The PDK used here is ASAP7 with modified .lib files: the timing, capacitance and power values were changed, while the .lef, .gds and wire RC files are unchanged. All results below are for the modified .lib, and differ from what the original PDK gives.

<file path="src/rtl/drive_cmd_sequencer.sv">
// SPI-fed drive command sequencer: captures command bytes, queues them and plays
// each on the instr bus for a programmed number of PWM frames.
module drive_cmd_sequencer #(
  parameter int unsigned FRAME_CYCLES = 3072,
  parameter int unsigned DEPTH        = 4
) (
  input  logic       clk,
  input  logic       reset,
  input  logic       sck,
  input  logic       sdi,
  input  logic       cs_n,
  output logic [1:0] instr,
  output logic       busy,
  output logic       fifo_full,
  output logic       overflow
);

  localparam int unsigned AW = (DEPTH > 1) ? $clog2(DEPTH) : 1;
  localparam int unsigned CW = AW + 1;
  localparam int unsigned FW = (FRAME_CYCLES > 1) ? $clog2(FRAME_CYCLES) : 1;
  localparam logic [FW-1:0] FRAME_LAST = FW'(FRAME_CYCLES - 1);
  localparam logic [CW-1:0] COUNT_FULL = CW'(DEPTH);
  localparam logic [1:0]    INSTR_STOP = 2'b11;

  localparam logic [0:0] ST_IDLE = 1'b0;
  localparam logic [0:0] ST_RUN  = 1'b1;

  logic [2:0]    sck_sync;
  logic [1:0]    sdi_sync;
  logic [1:0]    cs_sync;
  logic          sck_rise;
  logic [7:0]    shift_reg;
  logic [2:0]    bit_cnt;
  logic          byte_valid;

  logic [7:0]    mem [DEPTH];
  logic [AW-1:0] wr_ptr;
  logic [AW-1:0] rd_ptr;
  logic [CW-1:0] count;
  logic          fifo_empty;
  logic          flush_req;
  logic          push_req;
  logic          push;
  logic          pop;
  logic [7:0]    head;

  logic [0:0]    state;
  logic [5:0]    cur_dur;
  logic [FW-1:0] frame_cnt;

  // Synchronizers; cs_n resets to the deselected level so no bits are taken early.
  always_ff @(posedge clk) begin
    if (reset) begin
      sck_sync <= '0;
      sdi_sync <= '0;
      cs_sync  <= '1;
    end else begin
      sck_sync <= {sck_sync[1:0], sck};
      sdi_sync <= {sdi_sync[0], sdi};
      cs_sync  <= {cs_sync[0], cs_n};
    end
  end

  assign sck_rise = sck_sync[1] & ~sck_sync[2];

  // shift_reg holds the completed byte during the byte_valid cycle; the minimum sck
  // period guarantees it is not shifted again before it has been consumed.
  always_ff @(posedge clk) begin
    if (reset) begin
      shift_reg  <= '0;
      bit_cnt    <= '0;
      byte_valid <= 1'b0;
    end else begin
      byte_valid <= 1'b0;
      if (cs_sync[1]) begin
        bit_cnt <= '0;
      end else if (sck_rise) begin
        shift_reg <= {shift_reg[6:0], sdi_sync[1]};
        bit_cnt   <= bit_cnt + 3'd1;
        if (bit_cnt == 3'd7) begin
          byte_valid <= 1'b1;
        end
      end
    end
  end

  assign flush_req  = byte_valid & (shift_reg[7:6] == 2'b00);
  assign push_req   = byte_valid & ~flush_req;
  assign fifo_empty = (count == '0);
  assign fifo_full  = (count == COUNT_FULL);
  assign head       = mem[rd_ptr];

  always_comb begin
    pop = 1'b0;
    if (!flush_req && !fifo_empty) begin
      if (state == ST_IDLE) begin
        pop = 1'b1;
      end else if (cur_dur == '0) begin
        pop = 1'b1;
      end else if (frame_cnt == FRAME_LAST && cur_dur == 6'd1) begin
        pop = 1'b1;
      end
    end
  end

  assign push = push_req & (~fifo_full | pop);

  always_ff @(posedge clk) begin
    if (push) begin
      mem[wr_ptr] <= shift_reg;
    end
  end

  always_ff @(posedge clk) begin
    if (reset || flush_req) begin
      wr_ptr   <= '0;
      rd_ptr   <= '0;
      count    <= '0;
      overflow <= 1'b0;
    end else begin
      if (push) begin
        wr_ptr <= wr_ptr + AW'(1);
      end
      if (pop) begin
        rd_ptr <= rd_ptr + AW'(1);
      end
      case ({push, pop})
        2'b10:   count <= count + CW'(1);
        2'b01:   count <= count - CW'(1);
        default: count <= count;
      endcase
      if (push_req && fifo_full && !pop) begin
        overflow <= 1'b1;
      end
    end
  end

  // A pop always reloads the executor, which covers both IDLE start and the
  // gapless hand-over at expiry or out of an indefinite hold.
  always_ff @(posedge clk) begin
    if (reset || flush_req) begin
      state     <= ST_IDLE;
      instr     <= INSTR_STOP;
      busy      <= 1'b0;
      cur_dur   <= '0;
      frame_cnt <= '0;
    end else if (pop) begin
      state     <= ST_RUN;
      instr     <= head[7:6];
      busy      <= 1'b1;
      cur_dur   <= head[5:0];
      frame_cnt <= '0;
    end else if (state == ST_RUN && cur_dur != '0) begin
      if (frame_cnt == FRAME_LAST) begin
        frame_cnt <= '0;
        cur_dur   <= cur_dur - 6'd1;
        if (cur_dur == 6'd1) begin
          state <= ST_IDLE;
          instr <= INSTR_STOP;
          busy  <= 1'b0;
        end
      end else begin
        frame_cnt <= frame_cnt + FW'(1);
      end
    end
  end

endmodule

</file>
<file path="config.mk">
export PLATFORM = asap7
export DESIGN_NAME = drive_cmd_sequencer
export DESIGN_NICKNAME = d
export VERILOG_FILES = /design/src/rtl/drive_cmd_sequencer.sv
export SDC_FILE = /design/constraint.sdc
export NUM_CORES = 1
export LEC_CHECK = 0
export BUFFER_PORTS_ARGS = -buffer_cell BUFx2_ASAP7_75t_R
export CORE_ASPECT_RATIO = 0.5
export CORE_MARGIN = 0.75
export CORE_UTILIZATION = 45
export CORNER = TC
export CTS_BUF_LIST = BUFx4_ASAP7_75t_R BUFx8_ASAP7_75t_R BUFx16f_ASAP7_75t_R
export DETAILED_ROUTE_END_ITERATION = 12
export PLACE_DENSITY = 0.64
export SYNTH_ARGS = -nofsm -noshare
export SYNTH_HDL_FRONTEND = slang
export SYNTH_SLANG_ARGS = --single-unit
export TC_NLDM_LIB_FILES = /design/modified/asap7sc7p5t_AO_RVT_TT_nldm_211120.lib /design/modified/asap7sc7p5t_INVBUF_RVT_TT_nldm_220122.lib /design/modified/asap7sc7p5t_OA_RVT_TT_nldm_211120.lib /design/modified/asap7sc7p5t_SIMPLE_RVT_TT_nldm_211120.lib /design/modified/asap7sc7p5t_SEQ_RVT_TT_nldm_220123.lib
</file>
<file path="constraint.sdc">
# times in ps, capacitances in fF
create_clock -name clk -period 401 [get_ports clk]
set_clock_uncertainty 20 [all_clocks]
set_input_delay 100.25 -clock clk [delete_from_list [all_inputs] [get_ports clk]]
set_output_delay 100.25 -clock clk [all_outputs]
set_load 0.5 [all_outputs]
</file>
<file path="asap7_excerpts/config.mk">
# Some lines of asap7/config.mk
# The design's config.mk overrides what is set with ?=.
export DONT_USE_CELLS          = *x1p*_ASAP7* *xp*_ASAP7*
export DONT_USE_CELLS          += SDF* ICG*
export IO_PLACER_H             ?= M4
export IO_PLACER_V             ?= M5
export MIN_ROUTING_LAYER       ?= M2
export MIN_CLK_ROUTING_LAYER   ?= M4
export MAX_ROUTING_LAYER       ?= M7
</file>
<file path="asap7_excerpts/tech.lef">
# Some lines of asap7/lef/asap7_tech_1x_201209.lef
LAYER M2
  TYPE ROUTING ;
  DIRECTION HORIZONTAL ;
  WIDTH 0.018 ;
  PITCH 0.045 0.036 ;
END M2
LAYER M3
  TYPE ROUTING ;
  DIRECTION VERTICAL ;
  PITCH 0.036 ;
  WIDTH 0.018 ;
END M3
LAYER M4
  TYPE ROUTING ;
  DIRECTION HORIZONTAL ;
  PITCH 0.048 ;
  WIDTH 0.024 ;
END M4
LAYER M5
  TYPE ROUTING ;
  DIRECTION VERTICAL ;
  PITCH 0.048 ;
  WIDTH 0.024 ;
END M5
LAYER M6
  TYPE ROUTING ;
  DIRECTION HORIZONTAL ;
  PITCH 0.064 ;
  WIDTH 0.032 ;
END M6
LAYER M7
  TYPE ROUTING ;
  DIRECTION VERTICAL ;
  PITCH 0.064 ;
  WIDTH 0.032 ;
  TYPE ROUTING ;
  DIRECTION VERTICAL ;
END M7
# Some lines of asap7/lef/asap7sc7p5t_28_R_1x_220121a.lef
SITE asap7sc7p5t
  CLASS CORE ;
  SIZE 0.054 BY 0.270 ;
END asap7sc7p5t
</file>
<file path="asap7_excerpts/setRC.tcl">
# Some lines of asap7/setRC.tcl
# kohm/um and fF/um, for estimates until the routed wires are extracted.
set_layer_rc -layer M2 -resistance 4.62311E-02 -capacitance 1.84542E-01
set_layer_rc -layer M3 -resistance 3.63251E-02 -capacitance 1.53955E-01
set_layer_rc -layer M4 -resistance 2.03083E-02 -capacitance 1.89434E-01
set_layer_rc -layer M5 -resistance 1.93005E-02 -capacitance 1.71593E-01
set_layer_rc -layer M6 -resistance 1.18619E-02 -capacitance 1.76146E-01
set_layer_rc -layer M7 -resistance 1.25311E-02 -capacitance 1.47030E-01
set_wire_rc -signal -resistance 3.23151E-02 -capacitance 1.73323E-01
set_wire_rc -clock -resistance 5.13971E-02 -capacitance 1.44549E-01
</file>
<file path="asap7_excerpts/modified/cells.lib">
/* Modified .lib (not the original ASAP7 values) */
/* An excerpt, not the whole library; the values are the modified ones that the flow read. Cells:
   for some kinds of gate, the type with the most total area after synthesis (run 1). It also covers
   part of the worst setup path after synthesis (run 1). Delay tables are given for some arcs of
   that path, cut to the rows and columns near its slews and loads. Of an arc's conditions, only
   those that set its delay on the path are kept. Further tables are examples, with their first few
   index points only. Units and nominal conditions, the same in each file, are given once.
   Everything else is left out. */
/* /design/modified/asap7sc7p5t_AO_RVT_TT_nldm_211120.lib (modified) */
library (asap7sc7p5t_AO_RVT_TT_nldm_211120) {
  delay_model : table_lookup;
  capacitive_load_unit (1,ff);
  leakage_power_unit : "1pW";
  time_unit : "1ps";
  voltage_unit : "1V";
  nom_voltage : 0.7;
  lu_table_template (delay_template_7x7_x1) {
    variable_1 : input_net_transition;
    variable_2 : total_output_net_capacitance;
  }
  power_lut_template (power_template_7x7_x1) {
    variable_1 : input_transition_time;
    variable_2 : total_output_net_capacitance;
  }
  cell (AO32x2_ASAP7_75t_R) {
    area : 0.13122;
    pin (Y) {
      direction : output;
      function : "(A1 * A2 * A3) + (B1 * B2)";
      timing () {
        related_pin : "B2";
        timing_sense : positive_unate;
        timing_type : combinational;
        when : "(A1 * A2 * !A3 * B1)";
        cell_rise (delay_template_7x7_x1) {
          index_1 ("5, 10, 20");
          index_2 ("1.44, 2.88, 5.76");
          values ( \
            "30.8158, 35.697, 43.6932", \
            "32.0888, 36.9752, 44.9704", \
            "34.5709, 39.4511, 47.443" \
          );
        }
      }
    }
    pin (A1) {
      direction : input;
      capacitance : 0.503315;
    }
    pin (A2) {
      direction : input;
      capacitance : 0.412489;
    }
    pin (A3) {
      direction : input;
      capacitance : 0.459355;
    }
    pin (B1) {
      direction : input;
      capacitance : 0.440019;
    }
    pin (B2) {
      direction : input;
      capacitance : 0.397331;
    }
  }
  cell (AOI21x1_ASAP7_75t_R) {
    area : 0.11664;
    leakage_power () {
      value : 115.533;
    }
    pin (Y) {
      direction : output;
      function : "(!A1 * !B) + (!A2 * !B)";
      internal_power () {
        related_pin : "B";
        when : "(!A1 * !A2)";
        rise_power (power_template_7x7_x1) {
          index_1 ("5, 10");
          index_2 ("0.36, 0.72, 1.44");
          values ( \
            "0.309462, 0.314277, 0.320152", \
            "0.302453, 0.308442, 0.31386" \
          );
        }
      }
    }
    pin (A1) {
      direction : input;
      capacitance : 1.10139;
    }
    pin (A2) {
      direction : input;
      capacitance : 0.953656;
    }
    pin (B) {
      direction : input;
      capacitance : 1.12303;
    }
  }
}
/* /design/modified/asap7sc7p5t_INVBUF_RVT_TT_nldm_220122.lib (modified) */
library (asap7sc7p5t_INVBUF_RVT_TT_nldm_211120) {
  lu_table_template (delay_template_7x7_x1) {
    variable_1 : input_net_transition;
    variable_2 : total_output_net_capacitance;
  }
  cell (BUFx2_ASAP7_75t_R) {
    area : 0.0729;
    leakage_power () {
      value : 143.247;
    }
    pin (Y) {
      direction : output;
      function : "A";
    }
    pin (A) {
      direction : input;
      capacitance : 0.609078;
    }
  }
  cell (BUFx3_ASAP7_75t_R) {
    area : 0.08748;
    pin (Y) {
      direction : output;
      function : "A";
      timing () {
        related_pin : "A";
        timing_sense : positive_unate;
        timing_type : combinational;
        cell_fall (delay_template_7x7_x1) {
          index_1 ("10, 20");
          index_2 ("5.76, 11.52, 23.04");
          values ( \
            "21.4048, 27.2767, 38.4504", \
            "24.6161, 30.339, 41.5024" \
          );
        }
      }
    }
    pin (A) {
      direction : input;
      capacitance : 0.717733;
    }
  }
  cell (INVx1_ASAP7_75t_R) {
    area : 0.04374;
    leakage_power () {
      value : 65.4833;
    }
    pin (Y) {
      direction : output;
      function : "!A";
      timing () {
        related_pin : "A";
        timing_sense : negative_unate;
        timing_type : combinational;
        cell_rise (delay_template_7x7_x1) {
          index_1 ("5, 10");
          index_2 ("0.72, 1.44");
          values ( \
            "7.25251, 10.3333", \
            "9.13433, 12.1967" \
          );
        }
      }
    }
    pin (A) {
      direction : input;
      capacitance : 0.731515;
    }
  }
}
/* /design/modified/asap7sc7p5t_OA_RVT_TT_nldm_211120.lib (modified) */
library (asap7sc7p5t_OA_RVT_TT_nldm_211120) {
  lu_table_template (delay_template_7x7_x1) {
    variable_1 : input_net_transition;
    variable_2 : total_output_net_capacitance;
  }
  cell (OA211x2_ASAP7_75t_R) {
    area : 0.11664;
    leakage_power () {
      value : 117.25;
    }
    pin (Y) {
      direction : output;
      function : "(A1 * B * C) + (A2 * B * C)";
    }
    pin (A1) {
      direction : input;
      capacitance : 0.546663;
    }
    pin (A2) {
      direction : input;
      capacitance : 0.578937;
    }
    pin (B) {
      direction : input;
      capacitance : 0.441069;
    }
    pin (C) {
      direction : input;
      capacitance : 0.452988;
    }
  }
  cell (OA21x2_ASAP7_75t_R) {
    area : 0.10206;
    pin (Y) {
      direction : output;
      function : "(A1 * B) + (A2 * B)";
      timing () {
        related_pin : "A1";
        timing_sense : positive_unate;
        timing_type : combinational;
        cell_rise (delay_template_7x7_x1) {
          index_1 ("20, 40, 80");
          index_2 ("1.44, 2.88");
          values ( \
            "25.0772, 28.5881", \
            "30.4781, 34.0649", \
            "37.919, 41.6023" \
          );
        }
      }
    }
    pin (A1) {
      direction : input;
      capacitance : 0.621246;
    }
    pin (A2) {
      direction : input;
      capacitance : 0.655078;
    }
    pin (B) {
      direction : input;
      capacitance : 0.641372;
    }
  }
}
/* /design/modified/asap7sc7p5t_SIMPLE_RVT_TT_nldm_211120.lib (modified) */
library (asap7sc7p5t_SIMPLE_RVT_TT_nldm_211120) {
  lu_table_template (delay_template_7x7_x1) {
    variable_1 : input_net_transition;
    variable_2 : total_output_net_capacitance;
  }
  power_lut_template (power_template_7x7_x1) {
    variable_1 : input_transition_time;
    variable_2 : total_output_net_capacitance;
  }
  cell (AND3x1_ASAP7_75t_R) {
    area : 0.08748;
    leakage_power () {
      value : 88.6688;
    }
    pin (Y) {
      direction : output;
      function : "(A * B * C)";
      timing () {
        related_pin : "A";
        timing_sense : positive_unate;
        timing_type : combinational;
        cell_rise (delay_template_7x7_x1) {
          index_1 ("5, 10");
          index_2 ("0.72, 1.44");
          values ( \
            "22.5603, 26.4562", \
            "23.895, 27.8396" \
          );
        }
      }
    }
    pin (A) {
      direction : input;
      capacitance : 0.471804;
    }
    pin (B) {
      direction : input;
      capacitance : 0.442412;
    }
    pin (C) {
      direction : input;
      capacitance : 0.441832;
    }
  }
  cell (NAND2x1_ASAP7_75t_R) {
    area : 0.08748;
    leakage_power () {
      value : 98.5343;
    }
    pin (Y) {
      direction : output;
      function : "(!A) + (!B)";
      internal_power () {
        related_pin : "B";
        rise_power (power_template_7x7_x1) {
          index_1 ("5, 10");
          index_2 ("0.72, 1.44");
          values ( \
            "0.269514, 0.280235", \
            "0.258911, 0.267311" \
          );
        }
      }
    }
    pin (A) {
      direction : input;
      capacitance : 1.02979;
    }
    pin (B) {
      direction : input;
      capacitance : 1.02994;
    }
  }
  cell (NAND2x2_ASAP7_75t_R) {
    area : 0.1458;
    pin (Y) {
      direction : output;
      function : "(!A) + (!B)";
      timing () {
        related_pin : "B";
        timing_sense : negative_unate;
        timing_type : combinational;
        cell_rise (delay_template_7x7_x1) {
          index_1 ("10, 20");
          index_2 ("5.76, 11.52, 23.04");
          values ( \
            "22.8747, 36.6753, 63.9138", \
            "27.1337, 40.8742, 68.2814" \
          );
        }
      }
    }
    pin (A) {
      direction : input;
      capacitance : 1.99893;
    }
    pin (B) {
      direction : input;
      capacitance : 2.1211;
    }
  }
  cell (NOR2x1_ASAP7_75t_R) {
    area : 0.08748;
    leakage_power () {
      value : 56.6233;
    }
    pin (Y) {
      direction : output;
      function : "(!A * !B)";
      timing () {
        related_pin : "A";
        timing_sense : negative_unate;
        timing_type : combinational;
        cell_rise (delay_template_7x7_x1) {
          index_1 ("5, 10");
          index_2 ("0.72, 1.44");
          values ( \
            "13.2945, 17.3134", \
            "15.4483, 19.4989" \
          );
        }
      }
    }
    pin (A) {
      direction : input;
      capacitance : 1.01137;
    }
    pin (B) {
      direction : input;
      capacitance : 1.02735;
    }
  }
  cell (OR2x2_ASAP7_75t_R) {
    area : 0.08748;
    leakage_power () {
      value : 139.673;
    }
    pin (Y) {
      direction : output;
      function : "(A) + (B)";
      timing () {
        related_pin : "A";
        timing_sense : positive_unate;
        timing_type : combinational;
        cell_fall (delay_template_7x7_x1) {
          index_1 ("10, 20, 40");
          index_2 ("1.44, 2.88");
          values ( \
            "21.9532, 25.0001", \
            "24.2698, 27.3186", \
            "28.406, 31.4805" \
          );
        }
      }
    }
    pin (A) {
      direction : input;
      capacitance : 0.60806;
    }
    pin (B) {
      direction : input;
      capacitance : 0.624917;
    }
  }
  cell (OR5x1_ASAP7_75t_R) {
    area : 0.11664;
    pin (Y) {
      direction : output;
      function : "(A) + (B) + (C) + (D) + (E)";
      timing () {
        related_pin : "E";
        timing_sense : positive_unate;
        timing_type : combinational;
        cell_fall (delay_template_7x7_x1) {
          index_1 ("5, 10, 20, 40");
          index_2 ("0.72, 1.44, 2.88");
          values ( \
            "40.4311, 44.4874, 50.9345", \
            "41.4118, 45.4354, 51.9198", \
            "43.0892, 47.1174, 53.5965", \
            "45.9644, 50.0048, 56.4748" \
          );
        }
      }
    }
    pin (A) {
      direction : input;
      capacitance : 0.619993;
    }
    pin (B) {
      direction : input;
      capacitance : 0.5636;
    }
    pin (C) {
      direction : input;
      capacitance : 0.561607;
    }
    pin (D) {
      direction : input;
      capacitance : 0.562363;
    }
    pin (E) {
      direction : input;
      capacitance : 0.607133;
    }
  }
  cell (XOR2x2_ASAP7_75t_R) {
    area : 0.16038;
    leakage_power () {
      value : 251.26;
    }
    pin (Y) {
      direction : output;
      function : "(A * !B) + (!A * B)";
      timing () {
        related_pin : "A";
        timing_sense : positive_unate;
        timing_type : combinational;
        when : "!B";
        cell_rise (delay_template_7x7_x1) {
          index_1 ("5, 10");
          index_2 ("1.44, 2.88, 5.76");
          values ( \
            "26.4289, 30.9112, 38.593", \
            "27.813, 32.2921, 39.9738" \
          );
        }
      }
    }
    pin (A) {
      direction : input;
      capacitance : 1.00371;
    }
    pin (B) {
      direction : input;
      capacitance : 1.05951;
    }
  }
}
/* /design/modified/asap7sc7p5t_SEQ_RVT_TT_nldm_220123.lib (modified) */
library (asap7sc7p5t_SEQ_RVT_TT_nldm_220123) {
  lu_table_template (delay_template_7x7) {
    variable_1 : input_net_transition;
    variable_2 : total_output_net_capacitance;
  }
  power_lut_template (passive_power_template_7x1) {
    variable_1 : input_transition_time;
  }
  cell (DFFHQNx1_ASAP7_75t_R) {
    area : 0.2916;
    leakage_power () {
      value : 257.305;
    }
    pin (QN) {
      direction : output;
      function : "IQN";
      timing () {
        related_pin : "CLK";
        timing_sense : non_unate;
        timing_type : rising_edge;
        cell_fall (delay_template_7x7) {
          index_1 ("5, 10");
          index_2 ("2.88, 5.76");
          values ( \
            "77.8073, 94.21", \
            "80.1017, 96.5049" \
          );
        }
      }
    }
    pin (CLK) {
      direction : input;
      capacitance : 0.43201;
      internal_power () {
        when : "(!D * !QN)";
        fall_power (passive_power_template_7x1) {
          index_1 ("5, 10");
          values ( \
            "0.602529, 0.598925" \
          );
        }
      }
    }
    pin (D) {
      direction : input;
      capacitance : 0.508528;
    }
    ff (IQN,IQNN) {
      clocked_on : "CLK";
      next_state : "!D";
    }
  }
}
</file>
The following results are with the modified .lib, not the original.
Use of the excerpt's cells after synthesis (run 1)
{ "synth_cell_usage": {"columns": ["cell", "count", "total_area_um2"], "rows": [
  ["DFFHQNx1", 82, 23.911],
  ["NAND2x1", 47, 4.112],
  ["AOI21x1", 29, 3.383],
  ["AND3x1", 36, 3.149],
  ["OA211x2", 21, 2.449],
  ["INVx1", 41, 1.793],
  ["OA21x2", 17, 1.735],
  ["BUFx2", 15, 1.094],
  ["NOR2x1", 11, 0.962],
  ["OR2x2", 9, 0.787],
  ["XOR2x2", 3, 0.481],
  ["NAND2x2", 3, 0.437],
  ["BUFx3", 4, 0.350],
  ["AO32x2", 1, 0.131],
  ["OR5x1", 1, 0.117],
  ["types not in the excerpt (25)", 106, 11.883],
  ["all cells", 426, 56.775]
]} }

Worst setup path after synthesis (run 1), arc by arc
No wires, ideal clock.
{ "synth_launch": {"kind": "register -> register", "launch_clock_arrival_ps": 0.0} }
{ "synth_path_arcs": {"columns": ["cell", "arc", "edge_in_out", "input_transition_ps", "output_load_fF", "cell_delay_ps"], "rows": [
  ["DFFHQNx1", "CLK to QN", "rise to fall", 0.0, 3.71, 80.2],
  ["OR4x2", "A to Y", "fall to fall", 53.1, 4.87, 55.7],
  ["OR2x2", "A to Y", "fall to fall", 26.6, 1.94, 26.7],
  ["OR5x1", "E to Y", "fall to fall", 11.6, 0.72, 41.7],
  ["BUFx3", "A to Y", "fall to fall", 14.4, 6.79, 23.8],
  ["NAND2x2", "B to Y", "fall to rise", 17.4, 7.63, 30.5],
  ["OA21x2", "A1 to Y", "rise to rise", 50.8, 0.40, 29.9],
  ["AO32x2", "B2 to Y", "rise to rise", 8.7, 0.51, 28.6]
]} }
{ "synth_path_end": {"arrival_ps": 317.1, "required_time_ps": 354.0, "path_slack_ps": 36.9} }

The following results are with the modified .lib, not the original.
==> impl_metrics.toml, run 1 <==
[die]
die_x_um = 17.4
core_area_um2 = 124
ioPinCount = 10
rows = 29
start_util = 0.457
die_h_um = 9.44
dieArea_um2 = 164

[synth]
synth-simple-area-share = 0.272
synth_fa_ha_area_frac = 0
ys_types = 40
yosysWarnings = 1
avgSynthCellArea_um2 = 0.133
netlist_area_um2 = 56.8
synth_compound_area_frac = 0.220
synth_seq_cells = 82
yosysSeqAreaShare = 0.421
synth_comb_area_leader = "simple AND/OR/NAND/NOR gates"
synth-xor-area-share = 0.0172
syn_inst = 426
syn_nets = 431

[status]
status = "finished clean"

[timing]
slew_viol_final = 0
rsz0062_at_grt = "no"
worst_slack_ps = 19.7
period_needed_ps = 381
finalHoldViolCount = 0
finalSetupTns_ps = 0
setup_viol = 0
slew_headroom = 0.700
tightest_slew_ps = 96.0
fmax_mhz = 2620
min_period_over_period = 0.951

[power]
p_sw_w = 0.000234
p_seq_frac = 0.415
powerDensity_nw_per_um2 = 12000
swShare = 0.321
p_clk_frac = 0.234
p_comb_frac = 0.351
vdd_drop_max_mv = 3.97
p_leak_nw = 57.7
internal-power_w = 0.000494

[clock_tree]
cts_tree = "done"
clk_path_buf_depth = 2
cts_sinks = 82
ctsResizeCount = 0
cts_hold_buf = 0
cts_made_buffers = 9
post-cts-setup-buffer-count = 0
worstSkewPairLatency_ps = 58
path_clk_slew_ps = 25
root_buffer = "BUFx4"
cts_htree_levels = 3

[cells_and_area]
nets = 446
drive_above_1_share = 0.325
multi_input_area_um2 = 29.0
antenna_cells = 0
layout_common_cells = "82 x DFFHQNx1, 47 x NAND2x1, 41 x INVx1, 36 x AND3x1, 29 x AOI21x1"
postLayoutCellArea_um2 = 60.5
final_common_cell = "DFFHQNx1"
n_fill_cell = 645
final_cells = 504
regArea_um2 = 23.9
largest_register_ffs = 32
area_growth_pct = 6.62

[critical_path]
timing.critical_path.cells = "AND2x4 -> NAND2x1 -> INVx1 -> BUFx2"
crit_slowest_cell = "DFFHQNx1"
worstSetupPathType = "flip-flop to output pin"
cp-start-kind = "flip-flop"
reg2reg_to = "mem[2][1]"
crit_fanout = 5
crit_arrival_ps = 261
reg2reg_depth = 7
rrSetupSlack_ps = 26
cp_slowest_stage_delay_ps = 90
reg2reg_from = "frame_cnt[1]"
end_kind = "output pin"
cp.required_ps = 281

[placement]
place_inst = 488
io_buffers = 9
place_congestion = 0.553
hpwlAfterDp_um = 673
dpl_cell_area_um2 = 58.6
preCtsSetupSlack_ps = 29.4

[routing]
drt_iter0_markers = 72
ant_nets = 0
vias_per_cell = 6.91
postRouteWirelength_um = 930
vias = 3484
wl_per_cell_um = 1.85
dr.pass1.iters = 3
route.detailed.drc = 0

[hold_path]
holdPathEnd = "sck_sync[0]"
holdPathStages = 2
hold_class = "input pin to flip-flop"
hold_start = "sck"

[global_routing]
grt_usage = 0.0725
grt_pass1_vias = 3139
grt_overflow = 0
grt_pass1_wl_um = 1500
grt_max_degree = 29

[run]
drv_cap = 0
## critical path, delay by kind of cell, from the launching register on
kind | cells | cell delay [ps]
buffers and inverters | 2 | 46
DFF | 1 | 90
and+or+nand+nor | 2 | 68
## worst max-delay path by stage
stage,startpoint,end,slack (ps),depth (start not counted)
floorplan,frame_cnt[0],cur_dur[2],37,7
global placement,byte_valid,frame_cnt[3],32,6
detailed placement,byte_valid,frame_cnt[8],29,6
CTS,count[1],fifo_full,19,4
global route,count[1],fifo_full,12,4
finish,count[1],fifo_full,20,4
## per-layer routing
metal / global-route usage / vias up / routed length, um
M1: - / 1470 / -
M2: 0.176 / 1910 / 438
M3: 0.140 / 90 / 436
M4: 0.0227 / 14 / 44
M5: 0.0130 / 0 / 11
M6: 0 / 0 / 0
M7: 0 / - / 0
## kinds of logic after synthesis
| kind of cell | Yosys count |
|---|---|
| xor gates and xnor gates | 6 |
| DFF | 82 |
| and+or+nand+nor | 165 |
| buffers and inverters | 64 |
| AOI/OAI and AO/OA | 109 |
## metrics by stage
step / total power [W] / hold slack, ps / utilization
2_1_floorplan: 0.000535 / 40.7 / -
3_3_place_gp: 0.000569 / 41.1 / 0.471
3_5_place_dp: 0.000569 / 41.2 / 0.471
4_1_cts: 0.000732 / 29.3 / 0.487
5_1_grt: 0.000750 / 26.3 / 0.487
6_report: 0.000728 / 30.8 / 0.487
## power by group through the flow
stage	Clock [W]	Sequential (W)	Combinational, W
finish	0.000170	0.000302	0.000255
global route	0.000179	0.000303	0.000268
CTS	0.000173	0.000302	0.000257
detailed placement	0	0.000313	0.000256
global placement	0	0.000313	0.000256
floorplan	0	0.000316	0.000219
## layout make-up
type,instances,share of cell area
clock inverters,6,0.0118
multi-input cells,280,0.478
repair buffers,27,0.0368
inverters,41,0.0296
flip-flops and latches,82,0.395
clock buffers,10,0.0205
well taps,58,0.0279
## cell usage after synthesis, drive strengths merged
master / number / area (um2)
AND3: 37 / 3.35
AOI22: 1 / 0.146
DFFHQN: 82 / 23.9
AOI211: 1 / 0.175
AO21: 15 / 1.31
OA21: 17 / 1.74
XOR2: 3 / 0.481
OR3: 9 / 0.787
OR4: 7 / 0.773
OA31: 2 / 0.437
BUF: 23 / 2.11
AND2: 32 / 3.09
AND4: 4 / 0.423
AO221: 1 / 0.146
AO31: 1 / 0.233
XNOR2: 3 / 0.496
INV: 41 / 1.79
OR5: 2 / 0.248
AO32: 6 / 0.714
AOI21: 29 / 3.38
NOR2: 12 / 1.11
OAI21: 14 / 1.63
OAI22: 1 / 0.146
OA211: 21 / 2.45
NAND2: 50 / 4.55
OR2: 12 / 1.14
Note: power is estimated with default switching activity, not from simulation.
==> run 2: changes to the inputs <==
--- a/config.mk
+++ b/config.mk
@@ -5,6 +5,7 @@
 export SDC_FILE = /design/constraint.sdc
 export NUM_CORES = 1
 export LEC_CHECK = 0
+export ABC_AREA = 1
 export BUFFER_PORTS_ARGS = -buffer_cell BUFx2_ASAP7_75t_R
 export CORE_ASPECT_RATIO = 0.5
 export CORE_MARGIN = 0.75
The following results are with the modified .lib, not the original.
==> run 2 against run 1 <==
  * Utilization is 0.42 points lower
  * Routed wire length fell by 0.86%
  * Global-route usage up 0.12 points
==> impl_metrics.toml, run 2 <==
[clock_tree]
cts_tree = "done"
path_clk_slew_ps = 24
cts_hold_buf = 0
post-cts-setup-buffer-count = 0
worstSkewPairLatency_ps = 58
root_buffer = "BUFx4"
cts_made_buffers = 9
clk_path_buf_depth = 2
cts_htree_levels = 3
ctsResizeCount = 0
cts_sinks = 82

[power]
vdd_drop_max_mv = 3.66
powerDensity_nw_per_um2 = 12000
p_clk_frac = 0.227
p_leak_nw = 53.5
p_comb_frac = 0.352
swShare = 0.326
p_seq_frac = 0.421
p_sw_w = 0.000236
internal-power_w = 0.000488

[placement]
place_congestion = 0.544
io_buffers = 9
preCtsSetupSlack_ps = 16.3
hpwlAfterDp_um = 681

[hold_path]
hold_class = "input pin to flip-flop"

[timing]
slew_headroom = 0.548
finalSetupTns_ps = 0
tightest_slew_ps = 145
worst_slack_ps = 18.5
min_period_over_period = 0.954
slew_viol_final = 0
rsz0062_at_grt = "no"
finalHoldViolCount = 0
fmax_mhz = 2610
setup_viol = 0
period_needed_ps = 383

[routing]
vias_per_cell = 6.74
wl_m3_um = 435
route.detailed.drc = 0
dr.pass1.iters = 3
drt_iter0_markers = 76
postRouteWirelength_um = 922
vias = 3594
ant_nets = 0
m2Wirelength_um = 416
wl_per_cell_um = 1.73
route.m4.wl_um = 57

[synth]
synth-xor-area-share = 0.00557
synth.area.top_cells = "DFFHQNx1 42%, OAI21x1 15%, AO21x1 7.6%"
avgSynthCellArea_um2 = 0.124
syn_inst = 464
syn_nets = 469
synth_fa_ha_area_frac = 0
netlist_area_um2 = 57.6
yosysTopAreaCell = "DFFHQNx1"
synth_ff_type = "DFFHQNx1"
async_flop_share = 0
synth-simple-area-share = 0.183
synth_top_area_frac = 0.415
yosysSeqAreaShare = 0.415
synth_commonest_cells = "82 x DFFHQNx1, 77 x INVx1, 74 x OAI21x1"
ys_types = 27
synth_comb_area_leader = "compound AO/OA/AOI/OAI gates"
synth_seq_cells = 82
yosysWarnings = 1
synth_compound_area_frac = 0.292
post-synth-top-count-cell = "DFFHQNx1"

[critical_path]
worstSetupPathType = "flip-flop to flip-flop"
cp_slowest_stage_delay_ps = 85
rrSetupSlack_ps = 18
crit_arrival_ps = 404
cp-start-kind = "flip-flop"
crit_slowest_cell = "DFFHQNx1"
worst-path-buf-inv = 1
end_kind = "flip-flop"
crit_fanout = 18
timing.critical_path.cells = "NOR2x1 -> AND2x2 -> AND2x2 -> AND2x2 -> AOI21x1 -> AO21x2 -> BUFx3 -> AO21x1 -> AOI21x1"
path_common_cell = "AND2x2"
cp.required_ps = 422
path_delay_family = "simple AND/OR/NAND/NOR gates"

[global_routing]
grt_use_m2 = 0.174
grt-busiest-layer = "M2"
gr-usage-m3 = 0.141
grt_max_degree = 19
grt_overflow = 0
grt_pass1_wl_um = 1530
grt_usage = 0.0737
grt_pass1_vias = 3337
grtUsagem4 = 0.0277

[die]
start_util = 0.460
rows = 29
die_h_um = 9.50
ioPinCount = 10
core_area_um2 = 125
dieArea_um2 = 166
die_x_um = 17.5

[cells_and_area]
final_common_cell = "DFFHQNx1"
drive_above_1_share = 0.179
antenna_cells = 0
nets = 475
largest_register_ffs = 32
layout_common_cells = "82 x DFFHQNx1, 77 x INVx1, 74 x OAI21x1, 50 x AO21x1, 31 x NAND2x1"
area_growth_pct = 4.91

[run]
drv_cap = 0

[status]
status = "finished clean"
-- run 2: cell count changes after synthesis, sizes merged, moves of 10 or more --
cell,before,now
AND2,32,22
AND3,37,26
AO21,15,51
AOI21,29,13
INV,41,79
NAND2,50,31
OA21,17,2
OAI21,14,74
-- run 2: per-layer routing --
layer	up-vias	part of all wire
M4	13	0.062
M5	0	0.013
M2	1964	0.45
M6	0	0
M3	101	0.47
M1	1516	-
M7	-	0
-- run 2: kinds of logic after synthesis --
| logic type | Yosys count |
|---|---|
| AO/OA/AOI/OAI | 156 |
| AND/OR/NAND/NOR | 116 |
| buffers and inverters | 108 |
| flip-flops | 82 |
| XOR/XNOR | 2 |
-- run 2: path summary, 6_finish.rpt --
path | start | end | depth (start not counted)
worst max-delay path | frame_cnt[0] | wr_ptr[1] | 9
worst min-delay path | sdi | sdi_sync[0] | 2
worst max register to register | frame_cnt[0] | wr_ptr[1] | 9
worst min register to register | cs_sync[0] | cs_sync[1] | 1
-- run 2: cell type report --
| type | count | area [um2] |
|---|---|---|
| Fill cell | 666 | 64.7 |
| Multi-Input combinational cell | 274 | 27.7 |
| Sequential cell | 82 | 23.9 |
| Inverter | 79 | 3.48 |
| Timing Repair Buffer | 24 | 1.97 |
| Tap cell | 58 | 1.69 |
| Clock buffer | 10 | 1.24 |
| Clock inverter | 6 | 0.437 |
-- run 2: power by group through the flow --
stage	Clock (W)	Sequential [W]	Combinational (W)
6_report	0.000164	0.000305	0.000255
5_1_grt	0.000174	0.000306	0.000267
4_1_cts	0.000167	0.000305	0.000255
3_5_place_dp	0	0.000316	0.000254
3_3_place_gp	0	0.000316	0.000254
2_1_floorplan	0	0.000314	0.000213
-- run 2: per-stage QoR --
step | hold slack (ps) | utilization | area [um2] | power, W | instances
final | 32.0 | 0.483 | 60.4 | 0.000724 | 533
after global routing | 28.0 | 0.483 | 60.4 | 0.000747 | 533
after CTS | 30.6 | 0.483 | 60.4 | 0.000726 | 533
after detailed placement | 41.1 | 0.469 | 58.7 | 0.000570 | 517
after global placement | 41.1 | 0.469 | 58.7 | 0.000570 | 517
after floorplan | 40.7 | - | 57.6 | 0.000527 | 464
==> run 3: changes to the inputs <==
--- a/config.mk
+++ b/config.mk
@@ -6,14 +6,14 @@
 export NUM_CORES = 1
 export LEC_CHECK = 0
 export ABC_AREA = 1
-export BUFFER_PORTS_ARGS = -buffer_cell BUFx2_ASAP7_75t_R
 export CORE_ASPECT_RATIO = 0.5
 export CORE_MARGIN = 0.75
 export CORE_UTILIZATION = 45
 export CORNER = TC
 export CTS_BUF_LIST = BUFx4_ASAP7_75t_R BUFx8_ASAP7_75t_R BUFx16f_ASAP7_75t_R
 export DETAILED_ROUTE_END_ITERATION = 12
-export PLACE_DENSITY = 0.64
+export DONT_BUFFER_PORTS = 1
+export PLACE_DENSITY = 0.63
 export SYNTH_ARGS = -nofsm -noshare
 export SYNTH_HDL_FRONTEND = slang
 export SYNTH_SLANG_ARGS = --single-unit
The following results are with the modified .lib, not the original.
==> run 3 against run 2 <==
  * Sequential cell count stayed put
  * Worst setup slack got worse by 0.83 ps
  * Non-clock buffer count shrank 4
  * First-iteration DRC count is 55% higher
  * Total power down 3.1%
  * Cell area fell by 0.46%
  * Sequential share of layout area up 0.18 points
  * Largest power group unchanged
==> impl_metrics.toml, run 3 (same netlist as run 2, synthesis figures left out) <==
[global_routing]
grt_overflow = 0
grt_max_degree = 27
grt_use_m2 = 0.182
grt_pass1_wl_um = 1510
gr-usage-m3 = 0.135
grt_pass1_vias = 3189
grt_usage = 0.0732
grt-busiest-layer = "M2"
grtUsagem4 = 0.0251

[clock_tree]
clk_path_buf_depth = 2
cts_htree_levels = 3
worstSkewPairLatency_ps = 57
ctsResizeCount = 0
cts_tree = "done"
cts_made_buffers = 9
root_buffer = "BUFx4"
cts_sinks = 82
post-cts-setup-buffer-count = 0
path_clk_slew_ps = 23
cts_hold_buf = 0

[critical_path]
cp.required_ps = 419
worstSetupPathType = "flip-flop to flip-flop"
cp-start-kind = "flip-flop"
crit_fanout = 26
crit_arrival_ps = 401
end_kind = "flip-flop"
reg2reg_depth = 10

[timing]
finalHoldViolCount = 0
period_needed_ps = 383
finalSetupTns_ps = 0
min_period_over_period = 0.956
slew_headroom = 0.554
slew_viol_final = 0
fin_hold_ws_ps = 10.6
setup_viol = 0
rsz0062_at_grt = "no"
fmax_mhz = 2610
tightest_slew_ps = 143

[die]
die_x_um = 17.5
die_h_um = 9.50
core_area_um2 = 125
dieArea_um2 = 166
rows = 29
start_util = 0.460
ioPinCount = 10

[routing]
vias_per_cell = 6.64
m2Wirelength_um = 449
wl_per_cell_um = 1.75
wl_m3_um = 425
route.m4.wl_um = 43
drt_iter0_markers = 118
vias = 3513
dr.pass1.iters = 3
route.detailed.drc = 0
ant_nets = 0
postRouteWirelength_um = 927

[power]
p_leak_nw = 53.9
vdd_drop_max_mv = 4.40
powerDensity_nw_per_um2 = 11700

[cells_and_area]
area_growth_pct = 4.43
final_cells = 529
nets = 471
drive_above_1_share = 0.172
final_common_cell = "DFFHQNx1"
largest_register_ffs = 32
layout_common_cells = "82 x DFFHQNx1, 77 x INVx1, 74 x OAI21x1, 50 x AO21x1, 31 x NAND2x1"
antenna_cells = 0

[status]
status = "finished clean"

[placement]
hpwlAfterDp_um = 698
io_buffers = 0
place_inst = 513
place_congestion = 0.550

[run]
drv_cap = 0

[hold_path]
holdPathStages = 1
hold_class = "input pin to flip-flop"
==> run 3: layout make-up <==
class / instances / area, um2
clock buffer: 10 / 1.02
clock inverter: 6 / 0.423
fill: 637 / 65.0
inverter: 79 / 3.48
multi-input combinational: 274 / 27.7
sequential: 82 / 23.9
tap: 58 / 1.69
timing repair buffer: 20 / 1.92
==> run 3: routing by layer <==
layer | part of all wire | vias up
M1 | - | 1508
M2 | 0.48 | 1903
M3 | 0.46 | 91
M4 | 0.046 | 11
M5 | 0.011 | 0
M6 | 0 | 0
M7 | 0 | -
==> run 3: path summary, 6_finish.rpt <==
| path | startpoint | endpoint | slack, ps |
|---|---|---|---|
| setup / recovery | frame_cnt[5] | mem[0][0] | 18 |
| hold / removal | reset | sck_sync[1] | 11 |
| setup reg to reg | frame_cnt[5] | mem[0][0] | 18 |
| hold reg to reg | cs_sync[0] | cs_sync[1] | 41 |
==> run 3: per-stage QoR <==
step	cell area (um2)	worst slack, ps	utilization	power (W)
3_3_place_gp	58.7	25.2	0.469	0.000566
6_report	60.1	17.6	0.481	0.000701
2_1_floorplan	57.6	26.0	-	0.000527
3_5_place_dp	58.7	21.7	0.469	0.000568
4_1_cts	60.1	20.2	0.481	0.000706
5_1_grt	60.1	7.68	0.481	0.000725
==> run 3: report_power, final <==
| part | leakage [nW] | total (W) | switching, W | internal (W) |
|---|---|---|---|---|
| sequential | 20.2 | 0.000304 | 0.0000151 | 0.000289 |
| combinational | 31.9 | 0.000253 | 0.000132 | 0.000121 |
| clock | 1.81 | 0.000145 | 0.0000826 | 0.0000624 |
==> run 3: critical path: stages (launching register included) <==
cell and delay [ps]:
DFFHQNx1 82, NOR2x1 33, AND2x2 30, AND2x2 26, AND2x2 24, AOI21x1 16
AO21x2 40, BUFx10 38, BUFx6f 24, OAI21x1 13, OAI21x1 11
